## config.mk

```make
export PLATFORM = ihp-sg13g2
export DESIGN_NAME = xbar_pkt_arbiter
export DESIGN_NICKNAME = d
export VERILOG_FILES = /design/src/rtl/xbar_pkt_arbiter.sv
export SDC_FILE = /design/constraint.sdc
export NUM_CORES = 1
export LEC_CHECK = 0
export BUFFER_PORTS_ARGS = -buffer_cell sg13g2_buf_4
export CAP_MARGIN = 20
export CORE_AREA = 18 18 81 84
export CTS_CLUSTER_SIZE = 8
export DETAILED_ROUTE_END_ITERATION = 12
export DIE_AREA = 0 0 99 102
export PLACE_DENSITY = 0.79
export SLEW_MARGIN = 20
export SYNTH_ARGS = -nofsm -noshare
export SYNTH_HDL_FRONTEND = slang
export SYNTH_SLANG_ARGS = --single-unit
```

## constraint.sdc

```tcl
create_clock -name clk_i -period 1.3 [get_ports clk_i]
set_input_delay 0 -clock clk_i [delete_from_list [all_inputs] [get_ports clk_i]]
set_output_delay 0 -clock clk_i [all_outputs]
set_load 0.01 [all_outputs]
```

## src/rtl/xbar_pkt_arbiter.sv

```systemverilog
// xbar_pkt_arbiter: packet-granular arbiter that locks one crossbar input to one output until the packet's last flit.
// Ports: clk_i/rst_i (sync, active-high); valid_i/last_i per input; dst_i packed per-input destination;
//        out_ready_i per output; in_sel_o/out_sel_o crossbar selects; grant_o pop strobe; out_valid_o; busy_o.
// Macro XBAR_ARB_RR_EN selects round-robin arbitration; undefined gives fixed lowest-index priority.
module xbar_pkt_arbiter #(
    parameter  int PORT_N = 5,
    localparam int SEL_W  = $clog2(PORT_N)
) (
    input  logic                      clk_i,
    input  logic                      rst_i,
    input  logic [PORT_N-1:0]         valid_i,
    input  logic [PORT_N-1:0]         last_i,
    input  logic [PORT_N*SEL_W-1:0]   dst_i,
    input  logic [PORT_N-1:0]         out_ready_i,
    output logic [SEL_W-1:0]          in_sel_o,
    output logic [SEL_W-1:0]          out_sel_o,
    output logic [PORT_N-1:0]         grant_o,
    output logic [PORT_N-1:0]         out_valid_o,
    output logic                      busy_o
);
    localparam int EXT_N = 1 << SEL_W;
    typedef enum logic {IDLE, LOCK} state_t;
    state_t state, state_nxt;
    // Zero-padded to the full selector range so out-of-range destinations index a 0 bit.
    logic [EXT_N-1:0] valid_ext, last_ext, rdy_ext;
    logic [SEL_W-1:0] dst [PORT_N];
    logic [PORT_N-1:0] elig;
    logic [SEL_W-1:0] win;
    logic xfer;
`ifdef XBAR_ARB_RR_EN
    logic [SEL_W-1:0] ptr;
`endif
    assign valid_ext = EXT_N'(valid_i);
    assign last_ext  = EXT_N'(last_i);
    assign rdy_ext   = EXT_N'(out_ready_i);
    always_comb begin
        for (int i = 0; i < PORT_N; i++) begin
            dst[i]  = dst_i[i*SEL_W +: SEL_W];
            elig[i] = valid_i[i] && (int'(dst[i]) < PORT_N) && rdy_ext[dst[i]];
        end
    end
    // Scan from lowest to highest priority so the highest-priority eligible input is written last.
    always_comb begin
        win = '0;
        for (int k = PORT_N - 1; k >= 0; k--) begin
`ifdef XBAR_ARB_RR_EN
            if (elig[(int'(ptr) + k) % PORT_N]) win = SEL_W'((int'(ptr) + k) % PORT_N);
`else
            if (elig[k]) win = SEL_W'(k);
`endif
        end
    end
    always_ff @(posedge clk_i) begin
        if (rst_i) begin
            state     <= IDLE;
            in_sel_o  <= '0;
            out_sel_o <= '0;
        end else begin
            state <= state_nxt;
            if (state == IDLE && |elig) begin
                in_sel_o  <= win;
                out_sel_o <= dst[win];
            end
        end
    end
`ifdef XBAR_ARB_RR_EN
    always_ff @(posedge clk_i) begin
        if (rst_i)
            ptr <= '0;
        else if (state == LOCK && state_nxt == IDLE)
            ptr <= (in_sel_o == SEL_W'(PORT_N - 1)) ? '0 : in_sel_o + 1'b1;
    end
`endif
    always_comb begin
        state_nxt = (state == IDLE) ? (|elig ? LOCK : IDLE)
                                    : ((xfer && last_ext[in_sel_o]) ? IDLE : LOCK);
    end
    // Reset gates every output strobe combinationally, not just from the next edge.
    always_comb begin
        busy_o      = state == LOCK && !rst_i;
        xfer        = busy_o && valid_ext[in_sel_o] && rdy_ext[out_sel_o];
        grant_o     = xfer ? PORT_N'(1) << in_sel_o : '0;
        out_valid_o = xfer ? PORT_N'(1) << out_sel_o : '0;
    end
endmodule
```

==> metrics.yaml, run 1 <==
max_slew_margin: 0.917
grt_overflow: 0
ir_worst_vdd_uv: 2620
tap_cells: 0
finalPower_uw: 773
io_buffer_count: 48
first_iter_violations: 79
syn-cell-area_mm2: 0.00174
drv_fanout: 0
ys_warn_count: 1
num_io_pins: 49
synthXorXnorAreaFrac: 0
place_ws_ps: 58.4
grt_max_degree: 9
wl_metal2_um: 2840
placed_cells: 199
synthCells: 139
vias: 1192
cts_root_buf: "buf_2"
cp-start-kind: "register"
path_class: "reg -> out"
worst_pin_slew_ps: 207
status: "complete, no violations"
clock_skew_ps: 3.76
maxSlewViolCount: 0
grt_usage: 0.0697
hpwlAfterDp_um: 4370
synthSimpleGateAreaFrac: 0.437
grt_setup_unrepaired: "true"
clkSinkCount: 7
wl_metal3_um: 2150
drc: 0
critPathSlowestCell: "dfrbpq_2"
min_period_over_period: 0.974
max_stage_delay_ps: 210
finalSetupTns_ps: 0
synth_comb_area_leader: "simple AND/OR/NAND/NOR gates"
grt_pass1_wl_um: 7910
core_mm2: 0.00401
die_x_um: 99
fin_nets: 237
hold_viol_final: 0
ant_nets: 0
die_h_um: 102
synth-seq-cells: 7
yosysSeqAreaShare: 0.197
clock_latency_ps: 150
post-route-min-period_ps: 1270
detail_route.wl_per_cell_um: 24.9
synth_ff_type: "dfrbpq_1"
cts_max_level: 1
die-area_mm2: 0.0101
arrival_ps: 1270
muxShareOfSynthArea: 0.180
finalWorstSetupSlack_ps: 33.6
num_antenna_cells: 0
synth_compound_area_frac: 0.121
path_clk_slew_ps: 50
syn_to_final_growth_pct: 48.6
cp-end-kind: "output port"
cts_buffer_depth: 2
grt_pass1_vias: 1206
drive_gt1_frac: 0.294
p_per_area_mw_per_mm2: 299
rows: 17
worst-path-max-fanout: 4
finalSetupViolCount: 0
final_cells: 204
place_congestion: 0.554
max_freq_ghz: 0.790
crit_required_ps: 1300
min_path_type: "in -> reg"
p_leak_nw: 106
metal4_length_um: 92
cts_tree: "built"
dr.pass1.iters: 4
wirelength_um: 5080
cts_inserted_buffers: 3
crit_path_cell_trace: "mux4_1, nand2b_1, o21ai_1, nand4_1, buf_2, nor2_2, and3_1, buf_4"
start_util: 0.434
synth.distinct_cells: 27
antenna_found_initial: 0
maxCapViolations: 0
vias_per_cell: 5.84
synth_area_per_cell_um2: 12.5
-- state kept, by name (all words and copies together) (netlist names) --
name,count
in_sel_o,3
out_sel_o,3
state,1
-- critical path: cells and delay by family, from the launching register on --
family	cells	cell delay, ps
simple gates	4	440
buf+inv	2	220
flops	1	210
compound gates	1	50
mux	1	200
-- final cells by class --
cell class                      count  area, um2
Fill cell                         226       1420
Multi-Input combinational cell    115       1300
Timing Repair Buffer               59        789
Sequential cell                     7        345
Inverter                           12       65.3
Tie cell                            7       50.8
Clock buffer                        3       27.2
Clock inverter                      1       5.44
-- cells by family after synthesis --
family                 after synthesis
and+or+nand+nor                     81
AOI/OAI and AO/OA                   20
buffers and inverters               16
muxes                               14
DFF                                  7
other                                1
-- what timing repair did --
item / in CTS / in global routing
hold buffers: 0 / 0
setup buffers: 1 / 0
gates resized for setup: 0 / 8
setup endpoints to repair: 5 / 9
pin swaps: 1 / 3
-- synth_stat cells, types with 4 or more instances --
cell      instances  share of area
nor4_1            5          0.031
nand4_1           7          0.044
nand3_1           9          0.047
nand2_1           9          0.038
nand3b_1          4          0.029
mux2_1           11           0.11
inv_1            12          0.038
nor2b_1           7          0.036
nor2_1           20          0.083
a21oi_1           8          0.042
nor3_1            4          0.021
o21ai_1           6          0.031
dfrbpq_1          7           0.20
and3_1            5          0.036
-- per-stage QoR --
stage                      util  hold WS [ps]  area, um2
after global routing      0.645          13.4       2590
after floorplan               -          41.1       1780
after global placement    0.627           166       2510
final                     0.645          13.5       2590
after detailed placement  0.627           172       2510
after CTS                 0.637          16.9       2550
-- power breakdown --
group / internal (mW) / switching (mW)
clock network: 0.0479 / 0.0513
logic: 0.177 / 0.148
registers: 0.326 / 0.0228
-- path summary, 6_finish.rpt --
check        slack, ps  cells after the start          to        start
max                 30                      8  grant_o[3]  in_sel_o[1]
min reg2reg        340                      2       state        state
max reg2reg        180                      8       state  in_sel_o[1]
min                 10                      2       state        rst_i
-- cell usage in the layout (no fill, tap or decap), types with 6 or more instances in the layout --
cell      netlist  routed
buf_4           1      47
nor2_1         20      17
inv_1          12      13
mux2_1         11      11
nand2_1         9       9
nand3_1         9       9
buf_1           1       9
a21oi_1         8       8
nor2b_1         7       7
nand4_1         7       7
tiehi           1       7
o21ai_1         6       6
dfrbpq_1        7       6
-- routing by layer --
metal,up-vias,global-route usage,part of all wire
Metal5,-,0,0
Metal2,540,0.186,0.56
Metal4,0,0,0.018
Metal3,16,0.101,0.42
Metal1,636,-,-
Note: power is estimated with default switching activity, not from simulation.
==> run 2, diff against run 1 <==
==> constraint.sdc (replaced) <==
create_clock -name clk_i -period 1.3 [get_ports clk_i]
set_input_delay 0.26 -clock clk_i [delete_from_list [all_inputs] [get_ports clk_i]]
set_output_delay 0.26 -clock clk_i [all_outputs]
set_load 0.01 [all_outputs]
==> run 2 against run 1 <==
  * The flow now finishes with violations (negative setup slack)
  * Via count grew 21%
  * Setup slack worse by 230 ps
  * Final area is 19% higher
  * Register-to-register slack got worse by 140 ps
  * Global-route usage is 0.95 points higher
  * Final cell count grew 21%
  * Clock skew fell by 1.2 ps
  * Wire length up 16%
==> metrics.yaml, run 2 (same netlist as run 1, synthesis figures left out) <==
hold_end: "out_sel_o[2]"
max_slew_margin: 0.916
seqCellArea_um2: 345
drv_fanout: 0
p_leak_nw: 84.1
dr.pass1.iters: 4
multi_input_area_mm2: 0.00137
final_cells: 247
grt_overflow: 0
place_congestion: 0.525
layout_common_cells: "buf_1 (44), buf_4 (42), inv_1 (13), nor2_1 (13)"
post-route-min-period_ps: 1500
max_freq_ghz: 0.668
rr_endpoint: "state"
path_clk_slew_ps: 50
antenna_found_initial: 0
cp-start-kind: "register"
cts_buffer_depth: 2
crit_family: "simple AND/OR/NAND/NOR gates"
core_mm2: 0.00401
drc: 0
vias: 1443
grtUsagemetal2: 0.220
hold_viol_final: 0
min_path_cells: 3
min_period_over_period: 1.15
grt_setup_unrepaired: "true"
postLayoutCellArea_mm2: 0.00308
reg_top3: "in_sel_o: 3 flops, out_sel_o: 3 flops, state: 1 flops"
die-area_mm2: 0.0101
p_sw_frac: 0.300
clock_skew_ps: 2.59
post_dp_cell_area_mm2: 0.00279
max_stage_delay_ps: 220
internal_power_uw: 599
crit_path_cell_trace: "mux4_1, nand2b_1, o21ai_1, nand4_1, buf_4, nor2_2, and3_1, buf_4"
crit_start: "in_sel_o[1]"
ir_worst_vdd_uv: 4310
switchingPower_uw: 257
path_class: "reg -> out"
start_util: 0.434
detail_route.wl_per_cell_um: 23.9
worst_pin_slew_ps: 211
die_x_um: 99
finalPower_uw: 856
cts_inserted_buffers: 3
clkSinkCount: 7
violations: "negative setup slack"
grt_pass1_vias: 1375
grt_max_degree: 9
fin_nets: 280
rows: 17
worst-path-max-fanout: 6
grtUsagemetal4: 0
ant_nets: 0
arrival_ps: 1240
grt_busiest_layer: "Metal2"
die_h_um: 102
cp-end-kind: "output port"
p_per_area_mw_per_mm2: 278
vias_per_cell: 5.84
placed_cells: 235
final_common_cell: "buf_1"
cts_max_level: 1
io_buffer_count: 48
finalWorstSetupSlack_ps: -197
grt_use_metal3: 0.108
cts_tree: "built"
syn_to_final_growth_pct: 77.0
fillCellCount: 198
cts_root_buf: "buf_2"
hpwlAfterDp_um: 4800
grt_usage: 0.0792
finalSetupViolCount: 10
path_common_cell: "buf_4"
combPwrFrac: 0.475
critPathSlowestCell: "dfrbpq_2"
r2r_start: "in_sel_o[1]"
min_from: "dst_i[14]"
drive_gt1_frac: 0.324
min_path_type: "in -> reg"
maxCapViolations: 0
clock_latency_ps: 150
grt_pass1_wl_um: 8850
reg2reg_depth: 10
tap_cells: 0
pwr-share-clk: 0.121
status: "complete, but fails checks"
seqPwrFrac: 0.404
num_io_pins: 49
first_iter_violations: 134
path_buf_inv: 2
crit_required_ps: 1040
rrSetupSlack_ps: 40
maxSlewViolCount: 0
num_antenna_cells: 0
wirelength_um: 5900
## run 2: cell types whose count changed in the layout (fill, tap and decap cells not counted), moves of 4 or more
| cell | before | now |
|---|---|---|
| nor2_2 | 3 | 7 |
| buf_8 | 1 | 7 |
| buf_1 | 9 | 44 |
| buf_4 | 47 | 42 |
| nor2_1 | 17 | 13 |
| buf_2 | 5 | 11 |
## run 2: layer usage
layer / wire length [um] / share of wire / vias to the layer above
Metal5: 0 / 0 / -
Metal4: 472 / 0.080 / 0
Metal3: 2200 / 0.37 / 79
Metal2: 3220 / 0.55 / 641
Metal1: - / - / 723
## run 2: power groups by stage
stage / clock (mW) / sequential [mW] / combinational (mW)
after detailed placement: 0 / 0.348 / 0.356
after CTS: 0.106 / 0.344 / 0.362
after global placement: 0 / 0.347 / 0.342
final: 0.104 / 0.346 / 0.406
after floorplan: 0 / 0.353 / 0.174
after global routing: 0.119 / 0.348 / 0.442
## run 2: tightest hold or removal path: stages
cell and delay [ps]:
buf_4 60, nor2_1 70, nor4_1 50
## run 2: final cells by class
type,count,area share
repair buffers,102,0.394
clock inverters,1,0.00177
clock buffers,3,0.00884
inverters,12,0.0212
multi-input cells,115,0.446
tie cells,7,0.0165
flip-flops and latches,7,0.112
## run 2: worst max-delay path by stage
| stage | endpoint | slack [ps] | depth (start not counted) |
|---|---|---|---|
| 5_1_grt | grant_o[1] | -270 | 8 |
| 3_3_place_gp | out_sel_o[2] | -100 | 9 |
| 6_report | grant_o[1] | -200 | 8 |
| 2_1_floorplan | in_sel_o[0] | -10 | 7 |
| 3_5_place_dp | out_sel_o[1] | -170 | 9 |
| 4_1_cts | grant_o[1] | -190 | 8 |
## run 2: what timing repair did
action                     in CTS  in global routing
setup buffers                   3                  5
pin swaps                       4                 15
setup endpoints to repair      11                 16
hold buffers                    0                  0
gates resized for setup         6                 28
## run 2: metrics by stage
stage	hold slack (ps)	worst slack, ps	util	TNS (ps)
2_1_floorplan	313	-14.7	-	-14.7
3_3_place_gp	319	-103	0.695	-1020
3_5_place_dp	328	-171	0.695	-1490
4_1_cts	312	-192	0.716	-1570
5_1_grt	311	-272	0.768	-2640
6_report	322	-197	0.768	-1680
==> run 3, diff against run 2 <==
==> config.mk (replaced) <==
export PLATFORM = ihp-sg13g2
export DESIGN_NAME = xbar_pkt_arbiter
export DESIGN_NICKNAME = d
export VERILOG_FILES = /design/src/rtl/xbar_pkt_arbiter.sv
export SDC_FILE = /design/constraint.sdc
export NUM_CORES = 1
export LEC_CHECK = 0
export ABC_AREA = 1
export BUFFER_PORTS_ARGS = -buffer_cell sg13g2_buf_4
export CAP_MARGIN = 20
export CORE_AREA = 20 20 83 86
export CTS_CLUSTER_SIZE = 8
export DETAILED_ROUTE_END_ITERATION = 12
export DIE_AREA = 0 0 103 106
export PLACE_DENSITY = 0.81
export SLEW_MARGIN = 0
export SYNTH_ARGS = -nofsm -noshare
export SYNTH_HDL_FRONTEND = slang
export SYNTH_SLANG_ARGS = --single-unit
==> run 3 against run 2 <==
  * Maximum frequency is 2.1% higher
  * Non-clock buffer count is 5 lower
  * Total power is 0.40% higher
  * Highest routed layer unchanged
  * Clock skew is 1.8 ps lower
  * Final area is 0.47% higher
  * Global-route usage is 0.18 points lower
  * The flow still finishes with violations (negative setup slack)
  * Flip-flop and latch count stayed put
  * Utilization is 5.2 points higher
==> metrics.yaml, run 3 <==
final_cells: 284
syn-cell-area_mm2: 0.00182
ir_worst_vdd_uv: 4740
die_h_um: 106
p_leak_nw: 69.0
yosysSeqAreaShare: 0.188
crit_family: "simple AND/OR/NAND/NOR gates"
hold_viol_final: 0
placed_cells: 265
fin_nets: 317
vias: 1516
grt_pass1_vias: 1554
place_congestion: 0.537
final_core_util: 0.820
tap_cells: 0
clkSinkCount: 7
yosys.area.top_type_share: 0.188
ys_warn_count: 1
detail_route.wl_per_cell_um: 20.6
post-route-min-period_ps: 1470
cts_max_level: 1
p_per_area_mw_per_mm2: 278
cp-end-kind: "output port"
grt_usage: 0.0774
hpwlAfterDp_um: 4620
maxSlewViolCount: 0
grt_pass1_wl_um: 9560
drc: 0
path_class: "reg -> out"
vias_per_cell: 5.34
final_common_cell: "buf_4"
cts_buffer_depth: 2
grt_max_degree: 8
drive_gt1_frac: 0.363
critPathSlowestCell: "dfrbpq_2"
clock_latency_ps: 160
maxCapViolations: 0
start_util: 0.482
crit_path_cell_trace: "inv_2, nand2_2, inv_2, a21oi_2, nor4_2, nand2_2, buf_8, buf_1, nor3_2, buf_4"
worst-path-max-fanout: 6
grt_setup_unrepaired: "true"
yosysMostFrequentCell: "nand2_1"
synth.distinct_cells: 23
violations: "negative setup slack"
synthCells: 179
dr.pass1.iters: 4
crit_required_ps: 1040
layout_common_cells: "buf_4 (48), buf_1 (43), nand2_1 (33)"
core_mm2: 0.00377
yosys.area.top_type: "dfrbpq_1"
num_antenna_cells: 0
synth_area_per_cell_um2: 10.2
path_clk_slew_ps: 50
first_iter_violations: 113
min_period_over_period: 1.13
synth_area_leaders: "dfrbpq_1 (19%), nand2_1 (14%), nand3_1 (14%)"
status: "complete, but fails checks"
grt_overflow: 0
max_stage_delay_ps: 210
max_freq_ghz: 0.682
io_buffer_count: 48
synth-seq-cells: 7
die-area_mm2: 0.0109
arrival_ps: 1210
cts_tree: "built"
min_path_type: "in -> reg"
die_x_um: 103
reg_top3: "in_sel_o: 3 flops, out_sel_o: 3 flops, state: 1 flops"
finalWorstSetupSlack_ps: -167
ant_nets: 0
drv_fanout: 0
cts_inserted_buffers: 3
cp-start-kind: "register"
finalSetupViolCount: 11
wirelength_um: 5840
synth_ff_type: "dfrbpq_1"
clock_skew_ps: 0.799
rows: 16
max_slew_margin: 0.941
syn_to_final_growth_pct: 70.0
num_io_pins: 49
antenna_found_initial: 0
worst_pin_slew_ps: 149
path_buf_inv: 5
cts_root_buf: "buf_2"
synth_commonest_cells: "nand2_1 (36), nand3_1 (28), inv_1 (20)"
[run 3: changes by cell type in the layout (fill, tap and decap cells not counted), sizes merged, moves of 7 or more]
cell   change
mux2      -11
nor2       -9
inv       +15
nand2     +38
nand3     +19
a21oi     +11
nor3       +7
[run 3: path summary, 6_finish.rpt]
kind	startpoint	slack, ps	cells after the start	endpoint
max	in_sel_o[0]	-170	10	grant_o[3]
min	rst_i	250	2	state
max reg2reg	in_sel_o[0]	-120	14	state
min reg2reg	in_sel_o[2]	420	3	in_sel_o[2]
[run 3: cell type report]
| class | instances | area [um2] |
|---|---|---|
| Clock buffer | 3 | 27.2 |
| Clock inverter | 1 | 5.44 |
| Fill cell | 172 | 680 |
| Inverter | 27 | 171 |
| Multi-Input combinational cell | 142 | 1390 |
| Sequential cell | 7 | 347 |
| Tie cell | 7 | 50.8 |
| Timing Repair Buffer | 97 | 1110 |
[run 3: stage by stage]
step                TNS (ps)  area (um2)  total power, mW  setup WS [ps]  hold slack (ps)
floorplan                  0        1860            0.525           76.3              313
global placement        -758        2810            0.690          -75.2              394
detailed placement     -1100        2810            0.702           -114              392
CTS                    -1290        3060            0.839           -147              251
global route           -2590        3090            0.918           -266              246
finish                 -1450        3090            0.860           -167              254
[run 3: metal layers]
layer	routed length, um	GRT usage	up-vias	part of all wire
Metal1	-	-	805	-
Metal4	169	0	0	0.029
Metal2	3280	0.220	667	0.56
Metal5	0	0	-	0
Metal3	2390	0.107	44	0.41
[run 3: kinds of logic after synthesis]
logic type,synth area share
compound gates,0.153
buf+inv,0.110
flops,0.188
other cells,0.00399
simple gates,0.545
[run 3: what timing repair did]
item / in CTS / in global routing
setup buffers: 13 / 6
hold buffers: 0 / 0
cloned: 0 / 0
endpoints found under the setup margin: 10 / 14
resized for setup: 20 / 9
pin swaps: 4 / 6
[run 3: where the power goes]
| part | internal, mW | switching (mW) | total, mW |
|---|---|---|---|
| registers | 0.325 | 0.0184 | 0.343 |
| logic | 0.195 | 0.218 | 0.414 |
| clock network | 0.0480 | 0.0546 | 0.103 |
